[config.mk]
export PLATFORM = ihp-sg13g2
export DESIGN_NAME = cache_ctrl_flat
export DESIGN_NICKNAME = d
export VERILOG_FILES = /design/src/rtl/cache_pkg.sv /design/src/rtl/cache_ctrl_if.sv /design/src/rtl/cache_array.sv /design/src/rtl/cache_ctrl.sv /design/src/flat_wrapper.sv
export SDC_FILE = /design/constraint.sdc
export NUM_CORES = 1
export LEC_CHECK = 0
export ABC_AREA = 1
export BUFFER_PORTS_ARGS = -buffer_cell sg13g2_buf_2
export CAP_MARGIN = 10
export CORE_ASPECT_RATIO = 0.6
export CORE_MARGIN = 20
export CORE_UTILIZATION = 40
export DETAILED_ROUTE_END_ITERATION = 10
export PLACE_DENSITY = 0.7
export SKIP_LAST_GASP = 1
export SLEW_MARGIN = 25
export SYNTH_ARGS = -nofsm -noshare
export SYNTH_HDL_FRONTEND = slang
export SYNTH_SLANG_ARGS = --single-unit
[constraint.sdc]
create_clock -name clk -period 1.85 [get_ports clk]
set_input_delay 0.185 -clock clk [delete_from_list [all_inputs] [get_ports clk]]
set_output_delay 0.185 -clock clk [all_outputs]
set_load 0.01 [all_outputs]
[src/rtl/cache_pkg.sv]
// Shared widths, operation encoding and request payload for the cache controller.
// No ports; imported by the interface, the storage array and the controller.
package cache_pkg;

  localparam int unsigned ADDR_WIDTH = 6;
  localparam int unsigned DATA_WIDTH = 8;

  typedef logic [ADDR_WIDTH-1:0] UbitAddr;
  typedef logic [DATA_WIDTH-1:0] UbitData;

  typedef enum logic [1:0] {
    Op_INVALID = 2'd0,
    Op_READ    = 2'd1,
    Op_WRITE   = 2'd2
  } op_e;

  // Request captured on a miss and replayed while the miss is serviced.
  typedef struct packed {
    op_e     op;
    UbitAddr addr;
    UbitData data;
  } req_t;

endpackage

[src/rtl/cache_ctrl_if.sv]
// Upstream request/response bus and downstream memory bus of the cache controller.
// Signals: req_op/req_addr/req_data/req_rdy, rsp_vld/rsp_data (upstream);
//          mem_rst, mem_req_op/mem_req_addr/mem_req_data, mem_rsp_vld/mem_rsp_data (memory).
// master: the requester plus memory side; slave: the cache controller.
interface cache_ctrl_if;
  import cache_pkg::*;

  op_e     req_op;
  UbitAddr req_addr;
  UbitData req_data;
  logic    req_rdy;
  logic    rsp_vld;
  UbitData rsp_data;

  logic    mem_rst;
  op_e     mem_req_op;
  UbitAddr mem_req_addr;
  UbitData mem_req_data;
  logic    mem_rsp_vld;
  UbitData mem_rsp_data;

  modport master (
    output req_op, req_addr, req_data, mem_rsp_vld, mem_rsp_data,
    input  req_rdy, rsp_vld, rsp_data, mem_rst, mem_req_op, mem_req_addr, mem_req_data
  );

  modport slave (
    input  req_op, req_addr, req_data, mem_rsp_vld, mem_rsp_data,
    output req_rdy, rsp_vld, rsp_data, mem_rst, mem_req_op, mem_req_addr, mem_req_data
  );

endinterface

[src/rtl/cache_array.sv]
// Direct-mapped line storage: valid/dirty bits (reset) and tag/data (no reset).
// Ports: clk, rst_n; rd_index -> rd_valid/rd_dirty/rd_tag/rd_data (async read);
//        wr_en/wr_index/wr_valid/wr_dirty/wr_tag/wr_data (sync write, one line per cycle).
module cache_array
  import cache_pkg::*;
#(
  parameter int unsigned INDEX_WIDTH = 3,
  parameter int unsigned TAG_WIDTH   = ADDR_WIDTH - INDEX_WIDTH
) (
  input  logic                   clk,
  input  logic                   rst_n,
  input  logic [INDEX_WIDTH-1:0] rd_index,
  output logic                   rd_valid,
  output logic                   rd_dirty,
  output logic [TAG_WIDTH-1:0]   rd_tag,
  output UbitData                rd_data,
  input  logic                   wr_en,
  input  logic [INDEX_WIDTH-1:0] wr_index,
  input  logic                   wr_valid,
  input  logic                   wr_dirty,
  input  logic [TAG_WIDTH-1:0]   wr_tag,
  input  UbitData                wr_data
);

  localparam int unsigned LINES = 1 << INDEX_WIDTH;

  logic [LINES-1:0]     valid_q;
  logic [LINES-1:0]     dirty_q;
  logic [TAG_WIDTH-1:0] tag_q  [LINES];
  UbitData              data_q [LINES];

  // Line state bits: cleared by reset so every line starts invalid and clean.
  always_ff @(posedge clk or negedge rst_n) begin
    if (!rst_n) begin
      valid_q <= '0;
      dirty_q <= '0;
    end else if (wr_en) begin
      valid_q[wr_index] <= wr_valid;
      dirty_q[wr_index] <= wr_dirty;
    end
  end

  // Tag/data payload: contents are don't-care while the line is invalid.
  always_ff @(posedge clk) begin
    if (wr_en) begin
      tag_q[wr_index]  <= wr_tag;
      data_q[wr_index] <= wr_data;
    end
  end

  assign rd_valid = valid_q[rd_index];
  assign rd_dirty = dirty_q[rd_index];
  assign rd_tag   = tag_q[rd_index];
  assign rd_data  = data_q[rd_index];

endmodule

[src/rtl/cache_ctrl.sv]
// Direct-mapped, one-word-per-line, write-back, write-allocate cache controller.
// Ports: clk, rst_n (async, active-low); bus (cache_ctrl_if.slave) carrying the
//        upstream request/response and the downstream memory request/response.
module cache_ctrl
  import cache_pkg::*;
#(
  parameter int unsigned INDEX_WIDTH = 3
) (
  input  logic         clk,
  input  logic         rst_n,
  cache_ctrl_if.slave  bus
);

  localparam int unsigned TAG_WIDTH = ADDR_WIDTH - INDEX_WIDTH;

  typedef enum logic [1:0] {READY, WRITEBACK, FILL, WAIT_FILL} state_e;

  state_e  state_q, state_d;
  req_t    lat_q, lat_d;
  logic    req_rdy_q, req_rdy_d;
  logic    rsp_vld_q, rsp_vld_d;
  UbitData rsp_data_q, rsp_data_d;
  op_e     mem_op_q, mem_op_d;
  UbitAddr mem_addr_q, mem_addr_d;
  UbitData mem_data_q, mem_data_d;

  logic [INDEX_WIDTH-1:0] req_index, lat_index, rd_index, wr_index;
  logic [TAG_WIDTH-1:0]   req_tag, lat_tag, rd_tag, wr_tag;
  logic                   rd_valid, rd_dirty, wr_en, wr_dirty;
  UbitData                rd_data, wr_data;
  logic                   hit, victim_dirty;

  assign req_index = bus.req_addr[INDEX_WIDTH-1:0];
  assign req_tag   = bus.req_addr[ADDR_WIDTH-1:INDEX_WIDTH];
  assign lat_index = lat_q.addr[INDEX_WIDTH-1:0];
  assign lat_tag   = lat_q.addr[ADDR_WIDTH-1:INDEX_WIDTH];

  // Look up the incoming request while idle, the captured miss otherwise.
  assign rd_index     = (state_q == READY) ? req_index : lat_index;
  assign hit          = rd_valid && (rd_tag == req_tag);
  assign victim_dirty = rd_valid && rd_dirty;

  cache_array #(
    .INDEX_WIDTH (INDEX_WIDTH),
    .TAG_WIDTH   (TAG_WIDTH)
  ) u_array (
    .clk      (clk),
    .rst_n    (rst_n),
    .rd_index (rd_index),
    .rd_valid (rd_valid),
    .rd_dirty (rd_dirty),
    .rd_tag   (rd_tag),
    .rd_data  (rd_data),
    .wr_en    (wr_en),
    .wr_index (wr_index),
    .wr_valid (1'b1),
    .wr_dirty (wr_dirty),
    .wr_tag   (wr_tag),
    .wr_data  (wr_data)
  );

  // Next state, next registered outputs and array write port.
  always_comb begin
    state_d    = state_q;
    lat_d      = lat_q;
    rsp_vld_d  = 1'b0;
    rsp_data_d = rsp_data_q;
    mem_op_d   = Op_INVALID;
    mem_addr_d = '0;
    mem_data_d = '0;
    wr_en      = 1'b0;
    wr_index   = lat_index;
    wr_dirty   = 1'b0;
    wr_tag     = lat_tag;
    wr_data    = lat_q.data;

    case (state_q)
      READY: begin
        if (req_rdy_q && bus.req_op != Op_INVALID) begin
          if (bus.req_op == Op_READ && hit) begin
            rsp_vld_d  = 1'b1;
            rsp_data_d = rd_data;
          end else if (bus.req_op == Op_WRITE && (hit || !victim_dirty)) begin
            // Write hit, or write miss over a clean/invalid victim: install in place.
            wr_en    = 1'b1;
            wr_index = req_index;
            wr_dirty = 1'b1;
            wr_tag   = req_tag;
            wr_data  = bus.req_data;
          end else begin
            lat_d = '{op: bus.req_op, addr: bus.req_addr, data: bus.req_data};
            if (victim_dirty) begin
              state_d    = WRITEBACK;
              mem_op_d   = Op_WRITE;
              mem_addr_d = {rd_tag, req_index};
              mem_data_d = rd_data;
            end else begin
              state_d    = FILL;
              mem_op_d   = Op_READ;
              mem_addr_d = bus.req_addr;
            end
          end
        end
      end
      WRITEBACK: begin
        wr_en = 1'b1;
        if (lat_q.op == Op_READ) begin
          // Victim stays resident but clean until the fill replaces it.
          wr_tag     = rd_tag;
          wr_data    = rd_data;
          state_d    = FILL;
          mem_op_d   = Op_READ;
          mem_addr_d = lat_q.addr;
        end else begin
          wr_dirty = 1'b1;
          state_d  = READY;
        end
      end
      FILL: begin
        state_d = WAIT_FILL;
      end
      WAIT_FILL: begin
        if (bus.mem_rsp_vld) begin
          wr_en      = 1'b1;
          wr_data    = bus.mem_rsp_data;
          rsp_vld_d  = 1'b1;
          rsp_data_d = bus.mem_rsp_data;
          state_d    = READY;
        end
      end
      default: state_d = READY;
    endcase

    req_rdy_d = (state_d == READY);
  end

  // All state and outputs; reset abandons any miss in flight.
  always_ff @(posedge clk or negedge rst_n) begin
    if (!rst_n) begin
      state_q    <= READY;
      lat_q      <= '0;
      req_rdy_q  <= 1'b1;
      rsp_vld_q  <= 1'b0;
      rsp_data_q <= '0;
      mem_op_q   <= Op_INVALID;
      mem_addr_q <= '0;
      mem_data_q <= '0;
    end else begin
      state_q    <= state_d;
      lat_q      <= lat_d;
      req_rdy_q  <= req_rdy_d;
      rsp_vld_q  <= rsp_vld_d;
      rsp_data_q <= rsp_data_d;
      mem_op_q   <= mem_op_d;
      mem_addr_q <= mem_addr_d;
      mem_data_q <= mem_data_d;
    end
  end

  assign bus.req_rdy      = req_rdy_q;
  assign bus.rsp_vld      = rsp_vld_q;
  assign bus.rsp_data     = rsp_data_q;
  assign bus.mem_req_op   = mem_op_q;
  assign bus.mem_req_addr = mem_addr_q;
  assign bus.mem_req_data = mem_data_q;
  // Memory reset tracks the controller reset directly.
  assign bus.mem_rst      = ~rst_n;

endmodule
[src/flat_wrapper.sv]
// flat-port wrapper written by rule: the top's interface ports become plain ports
module cache_ctrl_flat import cache_pkg::*;
#(
  parameter int unsigned INDEX_WIDTH = 3
)
  (clk, rst_n, bus_req_op, bus_req_addr, bus_req_data, bus_mem_rsp_vld, bus_mem_rsp_data, bus_req_rdy, bus_rsp_vld, bus_rsp_data, bus_mem_rst, bus_mem_req_op, bus_mem_req_addr, bus_mem_req_data);
  cache_ctrl_if bus_i ();
  input  logic clk;
  input  logic rst_n;
  input wire logic [$bits(bus_i.req_op)-1:0] bus_req_op;
  input wire logic [$bits(bus_i.req_addr)-1:0] bus_req_addr;
  input wire logic [$bits(bus_i.req_data)-1:0] bus_req_data;
  input wire logic [$bits(bus_i.mem_rsp_vld)-1:0] bus_mem_rsp_vld;
  input wire logic [$bits(bus_i.mem_rsp_data)-1:0] bus_mem_rsp_data;
  output wire logic [$bits(bus_i.req_rdy)-1:0] bus_req_rdy;
  output wire logic [$bits(bus_i.rsp_vld)-1:0] bus_rsp_vld;
  output wire logic [$bits(bus_i.rsp_data)-1:0] bus_rsp_data;
  output wire logic [$bits(bus_i.mem_rst)-1:0] bus_mem_rst;
  output wire logic [$bits(bus_i.mem_req_op)-1:0] bus_mem_req_op;
  output wire logic [$bits(bus_i.mem_req_addr)-1:0] bus_mem_req_addr;
  output wire logic [$bits(bus_i.mem_req_data)-1:0] bus_mem_req_data;
  assign bus_i.req_op = bus_req_op;
  assign bus_i.req_addr = bus_req_addr;
  assign bus_i.req_data = bus_req_data;
  assign bus_i.mem_rsp_vld = bus_mem_rsp_vld;
  assign bus_i.mem_rsp_data = bus_mem_rsp_data;
  assign bus_req_rdy = bus_i.req_rdy;
  assign bus_rsp_vld = bus_i.rsp_vld;
  assign bus_rsp_data = bus_i.rsp_data;
  assign bus_mem_rst = bus_i.mem_rst;
  assign bus_mem_req_op = bus_i.mem_req_op;
  assign bus_mem_req_addr = bus_i.mem_req_addr;
  assign bus_mem_req_data = bus_i.mem_req_data;
  cache_ctrl #(.INDEX_WIDTH(INDEX_WIDTH)) u_core (.clk(clk), .rst_n(rst_n), .bus(bus_i));
endmodule
==> results of run 1 <==
[worst paths after layout]
check | startpoint | end
setup reg to reg | u_core.state_q[0] | u_core.u_array.data_q[3][4]
hold reg to reg | u_core.u_array.data_q[7][6] | u_core.u_array.data_q[7][6]
hold / removal | bus_req_addr[3] | u_core.lat_q[11]
max in group asynchronous | rst_n | u_core.bus.mem_req_addr[0]
setup / recovery | u_core.state_q[0] | u_core.u_array.data_q[3][4]
min in group asynchronous | rst_n | u_core.u_array.valid_q[6]
[synth_stat cells (3+ instances only)]
master	count
a22oi_1	11
nor2_1	26
a221oi_1	3
a21oi_1	24
buf_2	19
nand2_2	24
nand4_1	18
buf_1	18
buf_4	16
nand2_1	301
inv_1	46
mux2_1	7
nand3_1	156
dfrbpq_1	148
nor2_2	10
inv_2	4
nand2b_1	80
buf_8	18
o21ai_1	55
[logic make-up after synthesis]
family	Yosys count	synth area share, %
AOI/OAI and AO/OA	94	6.09
buffers and inverters	121	8.46
DFF	148	49.5
muxes	7	0.867
other	1	0.0496
and+or+nand+nor	619	35.0
[through the flow]
step / cells / power, mW / worst slack, ns
5_1_grt: 1382 / 20.5 / -0.620
2_1_floorplan: 1077 / 11.0 / 0.00246
3_5_place_dp: 1251 / 13.9 / -0.434
3_3_place_gp: 1251 / 13.8 / -0.393
4_1_cts: 1369 / 18.5 / -0.371
6_report: 1382 / 19.6 / -0.466
[flip-flops by register name, summed over array words and instances, names as in the netlist]
register / count
u_core.bus.mem_req_data: 8
u_core.u_array.valid_q: 8
u_core.u_array.data_q: 64
u_core.bus.rsp_vld: 1
u_core.bus.mem_req_op: 2
u_core.bus.rsp_data: 8
u_core.lat_q: 13
u_core.u_array.dirty_q: 8
u_core.lat_index: 3
u_core.state_q: 2
u_core.bus.req_rdy: 1
u_core.bus.mem_req_addr: 6
u_core.u_array.tag_q: 24
[power breakdown]
group          switching, mW  internal (mW)  total [mW]
registers              0.560           6.22        6.78
clock network           1.17           2.58        3.76
logic                   4.87           4.15        9.02
[critical path, stage by stage (launching register included)]
cell and delay [ns]:
dfrbpq_2 0.19, nor2_2 0.12, buf_8 0.11, nand2_2 0.05, nand2_2 0.07, buf_8 0.10
nand2b_1 0.06, nand3_1 0.04, nand3_1 0.11, buf_1 0.10, nand3_1 0.05, nand2_1 0.06
nor2b_2 0.09, nand2_2 0.07, nand2_2 0.05, buf_8 0.08, buf_2 0.11, nand4_1 0.16
nand2_2 0.09, buf_2 0.09, nor2_2 0.03, buf_8 0.09, nand2_2 0.07, buf_8 0.10
nand2_1 0.06, nand2_1 0.04
[cell type report]
| type | count | area share [%] |
|---|---|---|
| clock buffer | 49 | 7.39 |
| clock inverter | 12 | 0.321 |
| inverter | 50 | 1.42 |
| multi-input combinational | 720 | 33.2 |
| sequential | 148 | 35.7 |
| tie | 88 | 3.14 |
| timing repair buffer | 315 | 18.9 |
[what timing repair did]
| action | CTS | global route |
|---|---|---|
| hold buffers | 11 | 0 |
| setup buffers | 58 | 25 |
| cloned | 0 | 0 |
| gates resized for setup | 114 | 136 |
| endpoints found under the setup margin | 148 | 148 |
| hold endpoints to repair | 11 | 0 |
| pin swaps | 16 | 41 |
[layer usage]
layer | global-route usage [%] | vias to the layer above
Metal2 | 18.2 | 3584
Metal1 | - | 4037
Metal4 | 0.0237 | 2
Metal3 | 16.2 | 251
Metal5 | 0 | -
==> metrics.txt, run 1 <==
# TYPE chip_impl_metric gauge
chip_impl_metric{name="wl_metal2",unit="um"} 17000
chip_impl_info{name="critPathKind",value="reg -> reg"} 1
chip_impl_metric{name="tns",unit="ns"} -59.88
chip_impl_metric{name="avgViaCountPerCell",unit=""} 5.70
chip_impl_metric{name="cts_inserted_buffers",unit=""} 49
chip_impl_metric{name="drv_slew",unit=""} 0
chip_impl_info{name="netlist_top_cells_area",value="dfrbpq_1, nand2_1, nand3_1"} 1
chip_impl_metric{name="r2r_slack",unit="ns"} -0.47
chip_impl_metric{name="layout.cell_area.non_filler",unit="mm2"} 0.0203
chip_impl_metric{name="start_util",unit="%"} 41.3
chip_impl_metric{name="timing.max_slew.rel_slack",unit="%"} 87.1
chip_impl_metric{name="crit_path_time_final",unit="ns"} 2.32
chip_impl_metric{name="n_antenna_cell",unit=""} 0
chip_impl_info{name="routed.top_layer",value="Metal5"} 1
chip_impl_metric{name="seqCellArea",unit="mm2"} 0.00725
chip_impl_metric{name="grt_max_degree",unit=""} 17
chip_impl_metric{name="holdPathStages",unit=""} 3
chip_impl_metric{name="syn_avg_cell_area",unit="um2"} 14.8
chip_impl_metric{name="finalCritPeriodShare",unit="%"} 125
chip_impl_metric{name="cts_max_path_buffers",unit=""} 3
chip_impl_metric{name="finalHoldViolations",unit=""} 0
chip_impl_info{name="tritoncts",value="built"} 1
chip_impl_info{name="root_buffer",value="buf_8"} 1
chip_impl_metric{name="tap_cells",unit=""} 0
chip_impl_metric{name="grt_antenna_before_repair",unit=""} 0
chip_impl_metric{name="setup_ws",unit="ns"} -0.466
chip_impl_metric{name="p_leak",unit="nW"} 1130
chip_impl_metric{name="fin_nets",unit=""} 1399
chip_impl_metric{name="dieHeight",unit="um"} 188
chip_impl_metric{name="postRouteWirelength",unit="um"} 35900
chip_impl_metric{name="gp_congestion",unit=""} 0.472
chip_impl_info{name="critical_path_sink_type",value="register"} 1
chip_impl_metric{name="ys.warnings.count",unit=""} 1
chip_impl_metric{name="fp.dieW",unit="um"} 287
chip_impl_metric{name="synthDistinctLibCells",unit=""} 25
chip_impl_metric{name="power.density_cell_area",unit="mW/mm2"} 961
chip_impl_metric{name="place.port_buffers",unit=""} 53
chip_impl_info{name="synth_largest_area_cell",value="dfrbpq_1"} 1
chip_impl_metric{name="ys_seq_elements",unit=""} 148
chip_impl_metric{name="grt_pass1_wl",unit="um"} 54200
chip_impl_metric{name="ctsHtreeMaxLevel",unit=""} 5
chip_impl_metric{name="post-route-util",unit="%"} 57.4
chip_impl_metric{name="io-pin-count",unit=""} 54
chip_impl_metric{name="std_cell_rows",unit=""} 38
chip_impl_metric{name="clkLatencyLatePin",unit="ns"} 0.38
chip_impl_metric{name="wl_metal3",unit="um"} 17800
chip_impl_metric{name="cap_violations",unit=""} 0
chip_impl_metric{name="grtUsageTotal",unit="%"} 8.56
chip_impl_info{name="rsz_0062_raised_after_global_routing",value="yes"} 1
chip_impl_metric{name="fanout_violations",unit=""} 1
chip_impl_metric{name="r2r_cells",unit=""} 25
chip_impl_metric{name="dr_total_vias",unit=""} 7874
chip_impl_metric{name="yosysSeqAreaShare",unit="%"} 49.5
chip_impl_metric{name="grt.overflow.total",unit=""} 0
chip_impl_metric{name="placement_stage_cell_area",unit="mm2"} 0.0169
chip_impl_info{name="status",value="finished with violations"} 1
chip_impl_info{name="cp-start-kind",value="register"} 1
chip_impl_metric{name="setup_viol_count_final",unit=""} 148
chip_impl_metric{name="tritoncts_num_sinks",unit=""} 148
chip_impl_metric{name="post_synthesis_instance_area",unit="mm2"} 0.0146
chip_impl_metric{name="ant_nets",unit=""} 0
chip_impl_metric{name="final.setup_skew",unit="ns"} 0.0109
chip_impl_metric{name="metal4WireLength",unit="um"} 1150
chip_impl_metric{name="worst_setup_hold_path_clk_slew",unit="ns"} 0.03
chip_impl_metric{name="drive_above_1_share",unit="%"} 30.0
chip_impl_metric{name="fmaxAchievable",unit="MHz"} 432
chip_impl_metric{name="fin_worst_hold_slack",unit="ns"} 0.0524
chip_impl_metric{name="detailedRoute.firstPassIterationCount",unit=""} 4
chip_impl_info{name="synth_top_flop_cell",value="dfrbpq_1"} 1
chip_impl_metric{name="wire_per_inst",unit="um"} 26.0
chip_impl_metric{name="post_synth_inst_count",unit=""} 990
chip_impl_metric{name="post-synth-top-area-fraction",unit="%"} 49.5
chip_impl_metric{name="grt_pass1_vias",unit=""} 8087
chip_impl_info{name="failed_checks",value="fanout limit, setup timing"} 1
chip_impl_info{name="min-delay-path-class",value="in -> reg"} 1
chip_impl_info{name="layout.cells.most_common",value="nand2_2"} 1
chip_impl_metric{name="placeableCoreArea",unit="mm2"} 0.0354
chip_impl_metric{name="vdd_ir_drop_max",unit="V"} 0.0328
chip_impl_metric{name="critPathRequiredTime",unit="ns"} 2.11
chip_impl_metric{name="timing_worst_slew_pin_value",unit="ns"} 0.323
chip_impl_info{name="layout.cells.most_common_list",value="nand2_2, nand3_1, nand2_1"} 1
chip_impl_metric{name="floorplan.die_area",unit="mm2"} 0.0540
chip_impl_metric{name="syn_to_final_growth",unit="%"} 38.9
chip_impl_metric{name="crit_path_max_fanout",unit=""} 8
chip_impl_metric{name="detail_route.drc_violations",unit=""} 0
chip_impl_metric{name="cp_data_arrival_time",unit="ns"} 2.57
chip_impl_metric{name="dp_hpwl",unit="um"} 25400
chip_impl_metric{name="drtIter0Drc",unit=""} 493
chip_impl_metric{name="nFillCells",unit=""} 1827
chip_impl_metric{name="multi_input_gate_area",unit="mm2"} 0.00675
Power figures use the tool's default switching activity.
==> run 2, diff against run 1 <==
ABC_AREA = unset   (was 1)
CTS_CLUSTER_DIAMETER = 120   (was unset)
==> metrics.txt, run 2 <==
# TYPE chip_impl_metric gauge
chip_impl_info{name="yosysMostFrequentCell",value="mux2_1"} 1
chip_impl_metric{name="setup_viol_count_final",unit=""} 148
chip_impl_metric{name="critPathRequiredTime",unit="ns"} 2.10
chip_impl_metric{name="gp_congestion",unit=""} 0.530
chip_impl_metric{name="timing.max_slew.rel_slack",unit="%"} 89.5
chip_impl_metric{name="avgViaCountPerCell",unit=""} 5.73
chip_impl_metric{name="crit_path_max_fanout",unit=""} 8
chip_impl_metric{name="drv_slew",unit=""} 0
chip_impl_info{name="netlist_top_cells_count",value="mux2_1, dfrbpq_1, o21ai_1"} 1
chip_impl_info{name="rsz_0062_raised_after_global_routing",value="yes"} 1
chip_impl_info{name="tritoncts",value="built"} 1
chip_impl_info{name="critPathKind",value="reg -> reg"} 1
chip_impl_metric{name="cp_data_arrival_time",unit="ns"} 2.54
chip_impl_metric{name="postRouteWirelength",unit="um"} 27700
chip_impl_metric{name="crit_path_time_final",unit="ns"} 2.29
chip_impl_info{name="min-delay-path-class",value="in -> reg"} 1
chip_impl_metric{name="ctsHtreeMaxLevel",unit=""} 5
chip_impl_metric{name="finalHoldViolations",unit=""} 0
chip_impl_metric{name="ys_seq_elements",unit=""} 148
chip_impl_metric{name="grt.overflow.total",unit=""} 0
chip_impl_metric{name="synthDistinctLibCells",unit=""} 30
chip_impl_metric{name="detailedRoute.firstPassIterationCount",unit=""} 4
chip_impl_metric{name="fin_nets",unit=""} 998
chip_impl_info{name="cp_cell_sequence",value="nor2_2 > mux2_2 > buf_8 > mux2_1 > a22oi_1 > a21o_1 > nand3_1 > o21ai_1 > buf_2 > buf_8 > a21oi_2 > nor2_2 > buf_8 > mux2_1"} 1
chip_impl_metric{name="dieHeight",unit="um"} 183
chip_impl_metric{name="post_synth_inst_count",unit=""} 671
chip_impl_metric{name="fanout_violations",unit=""} 1
chip_impl_info{name="synth_top_flop_cell",value="dfrbpq_1"} 1
chip_impl_info{name="path_delay_family",value="compound AO/OA/AOI/OAI gates"} 1
chip_impl_metric{name="detail_route.drc_violations",unit=""} 0
chip_impl_metric{name="p_leak",unit="nW"} 1060
chip_impl_metric{name="ys.warnings.count",unit=""} 1
chip_impl_metric{name="holdPathStages",unit=""} 2
chip_impl_info{name="layout.cells.most_common_list",value="mux2_1, dfrbpq_1, buf_1"} 1
chip_impl_metric{name="nFillCells",unit=""} 1682
chip_impl_metric{name="syn_to_final_growth",unit="%"} 30.4
chip_impl_metric{name="tritoncts_num_sinks",unit=""} 148
chip_impl_metric{name="grt_pass1_wl",unit="um"} 41300
chip_impl_metric{name="start_util",unit="%"} 42.0
chip_impl_info{name="failed_checks",value="fanout limit, setup timing"} 1
chip_impl_metric{name="grt_max_degree",unit=""} 17
chip_impl_metric{name="post_synthesis_instance_area",unit="mm2"} 0.0135
chip_impl_metric{name="place_worst_setup_slack",unit="ns"} -0.382
chip_impl_info{name="root_buffer",value="buf_8"} 1
chip_impl_metric{name="power.density_cell_area",unit="mW/mm2"} 956
chip_impl_metric{name="std_cell_rows",unit=""} 36
chip_impl_metric{name="finalCritPeriodShare",unit="%"} 124
chip_impl_metric{name="largest_register_ff_count",unit=""} 64
chip_impl_metric{name="cts_inserted_buffers",unit=""} 49
chip_impl_metric{name="grt_antenna_before_repair",unit=""} 0
chip_impl_metric{name="layout.cell_area.non_filler",unit="mm2"} 0.0177
chip_impl_info{name="status",value="finished with violations"} 1
chip_impl_metric{name="r2r_cells",unit=""} 14
chip_impl_metric{name="final.setup_skew",unit="ns"} 0.00960
chip_impl_metric{name="placement_stage_cell_area",unit="mm2"} 0.0154
chip_impl_metric{name="yosysSeqAreaShare",unit="%"} 53.6
chip_impl_metric{name="vdd_ir_drop_max",unit="V"} 0.0221
chip_impl_info{name="critPathSlowestCell",value="a22oi_1"} 1
chip_impl_metric{name="wire_per_inst",unit="um"} 28.2
chip_impl_metric{name="fp.dieW",unit="um"} 278
chip_impl_metric{name="syn_avg_cell_area",unit="um2"} 20.2
chip_impl_metric{name="timing_worst_slew_pin_value",unit="ns"} 0.263
chip_impl_metric{name="fin_worst_hold_slack",unit="ns"} 0.0320
chip_impl_info{name="register_bank_with_the_most_flops",value="u_core.u_array.data_q"} 1
chip_impl_metric{name="cap_violations",unit=""} 0
chip_impl_metric{name="crit_buf_inv",unit=""} 4
chip_impl_info{name="layout.cells.most_common",value="mux2_1"} 1
chip_impl_metric{name="tap_cells",unit=""} 0
chip_impl_metric{name="clkLatencyLatePin",unit="ns"} 0.37
chip_impl_metric{name="grtUsageTotal",unit="%"} 7.14
chip_impl_metric{name="grt_pass1_vias",unit=""} 6109
chip_impl_metric{name="post-route-util",unit="%"} 54.7
chip_impl_metric{name="place.port_buffers",unit=""} 53
chip_impl_metric{name="setup_ws",unit="ns"} -0.437
chip_impl_metric{name="tns",unit="ns"} -51.89
chip_impl_metric{name="r2r_slack",unit="ns"} -0.44
chip_impl_info{name="critical_path_sink_type",value="register"} 1
chip_impl_metric{name="post-synth-top-area-fraction",unit="%"} 53.6
chip_impl_info{name="layout_top_registers",value="u_core.u_array.data_q x64, u_core.u_array.tag_q x24, u_core.lat_q x13"} 1
chip_impl_metric{name="drtIter0Drc",unit=""} 143
chip_impl_metric{name="ant_nets",unit=""} 0
chip_impl_metric{name="drive_above_1_share",unit="%"} 20.5
chip_impl_metric{name="floorplan.die_area",unit="mm2"} 0.0506
chip_impl_metric{name="fmaxAchievable",unit="MHz"} 437
chip_impl_info{name="cp-start-kind",value="register"} 1
chip_impl_info{name="cp_common_cell",value="buf_8"} 1
chip_impl_metric{name="n_antenna_cell",unit=""} 0
chip_impl_info{name="netlist_top_cells_area",value="dfrbpq_1, mux2_1, o21ai_1"} 1
chip_impl_metric{name="slowest_delay",unit="ns"} 0.23
chip_impl_metric{name="cp_num_cells",unit=""} 14
chip_impl_metric{name="io-pin-count",unit=""} 54
chip_impl_metric{name="dr_total_vias",unit=""} 5621
chip_impl_info{name="synth_largest_area_cell",value="dfrbpq_1"} 1
chip_impl_metric{name="placeableCoreArea",unit="mm2"} 0.0323
chip_impl_metric{name="dp_hpwl",unit="um"} 20500
chip_impl_metric{name="cts_max_path_buffers",unit=""} 3
chip_impl_metric{name="worst_setup_hold_path_clk_slew",unit="ns"} 0.03
run 2: cell count changes in the layout (fill, tap and decap cells not counted), moves of 14 or more:
cell / before / now
nand4_1: 18 / 1
nand2_1: 150 / 24
nand2_2: 175 / 3
mux2_1: 7 / 148
nand2b_1: 80 / 7
nor2b_1: 0 / 18
nor2_1: 16 / 33
or2_1: 1 / 15
buf_1: 146 / 97
nand3_1: 156 / 10
o21ai_1: 55 / 72
buf_8: 92 / 61
run 2: layout make-up:
| cell class | count | area [um2] | share of cell area, % |
|---|---|---|---|
| inverter | 50 | 279 | 1.58 |
| sequential | 148 | 7250 | 41.1 |
| timing repair buffer | 216 | 2560 | 14.5 |
| tie | 88 | 639 | 3.62 |
| clock buffer | 49 | 1500 | 8.52 |
| multi-input combinational | 418 | 5360 | 30.4 |
| clock inverter | 12 | 65.3 | 0.370 |
run 2: layer usage:
| metal | up-vias | GRT usage (%) | wire [um] |
|---|---|---|---|
| Metal5 | - | 0.217 | 229 |
| Metal1 | 2941 | - | - |
| Metal3 | 113 | 14.1 | 14800 |
| Metal4 | 8 | 0.0684 | 547 |
| Metal2 | 2559 | 14.1 | 12200 |
run 2: metrics by stage:
stage                     total power [mW]  std cells
after detailed placement              12.6        887
after global placement                12.5        887
final                                 16.9        981
after CTS                             16.6        973
after global routing                  17.7        981
after floorplan                       10.7        758
run 2: cells by family (layout without fill, tap and decap cells):
family | Yosys count | after routing | synth area share [%]
DFF | 148 | 148 | 53.6
buffers and inverters | 104 | 327 | 7.59
and+or+nand+nor | 142 | 142 | 8.82
other | 1 | 88 | 0.0536
muxes | 155 | 155 | 21.4
AOI/OAI and AO/OA | 121 | 121 | 8.60
run 2: timing repair:
item                                   CTS  global route
setup buffers                           23            10
pin swaps                               19            12
hold buffers                             2             1
setup endpoints to repair              147           148
endpoints found under the hold margin    2             1
resized for setup                       32            24
gates cloned                             0             0
run 2: report_power, final:
part	internal, mW	switching [mW]	total, mW
combinational	3.33	3.08	6.41
clock	2.58	1.15	3.74
sequential	6.24	0.487	6.73
run 2: path summary, 6_finish.rpt:
path | start | end
worst min-delay path | bus_req_data[2] | u_core.lat_q[2]
max in group asynchronous | rst_n | u_core.u_array.valid_q[0]
min in group asynchronous | rst_n | u_core.bus.rsp_vld
worst max-delay path | u_core.state_q[1] | u_core.lat_q[3]
worst max register to register | u_core.state_q[1] | u_core.lat_q[3]
worst min register to register | u_core.u_array.valid_q[3] | u_core.u_array.valid_q[3]
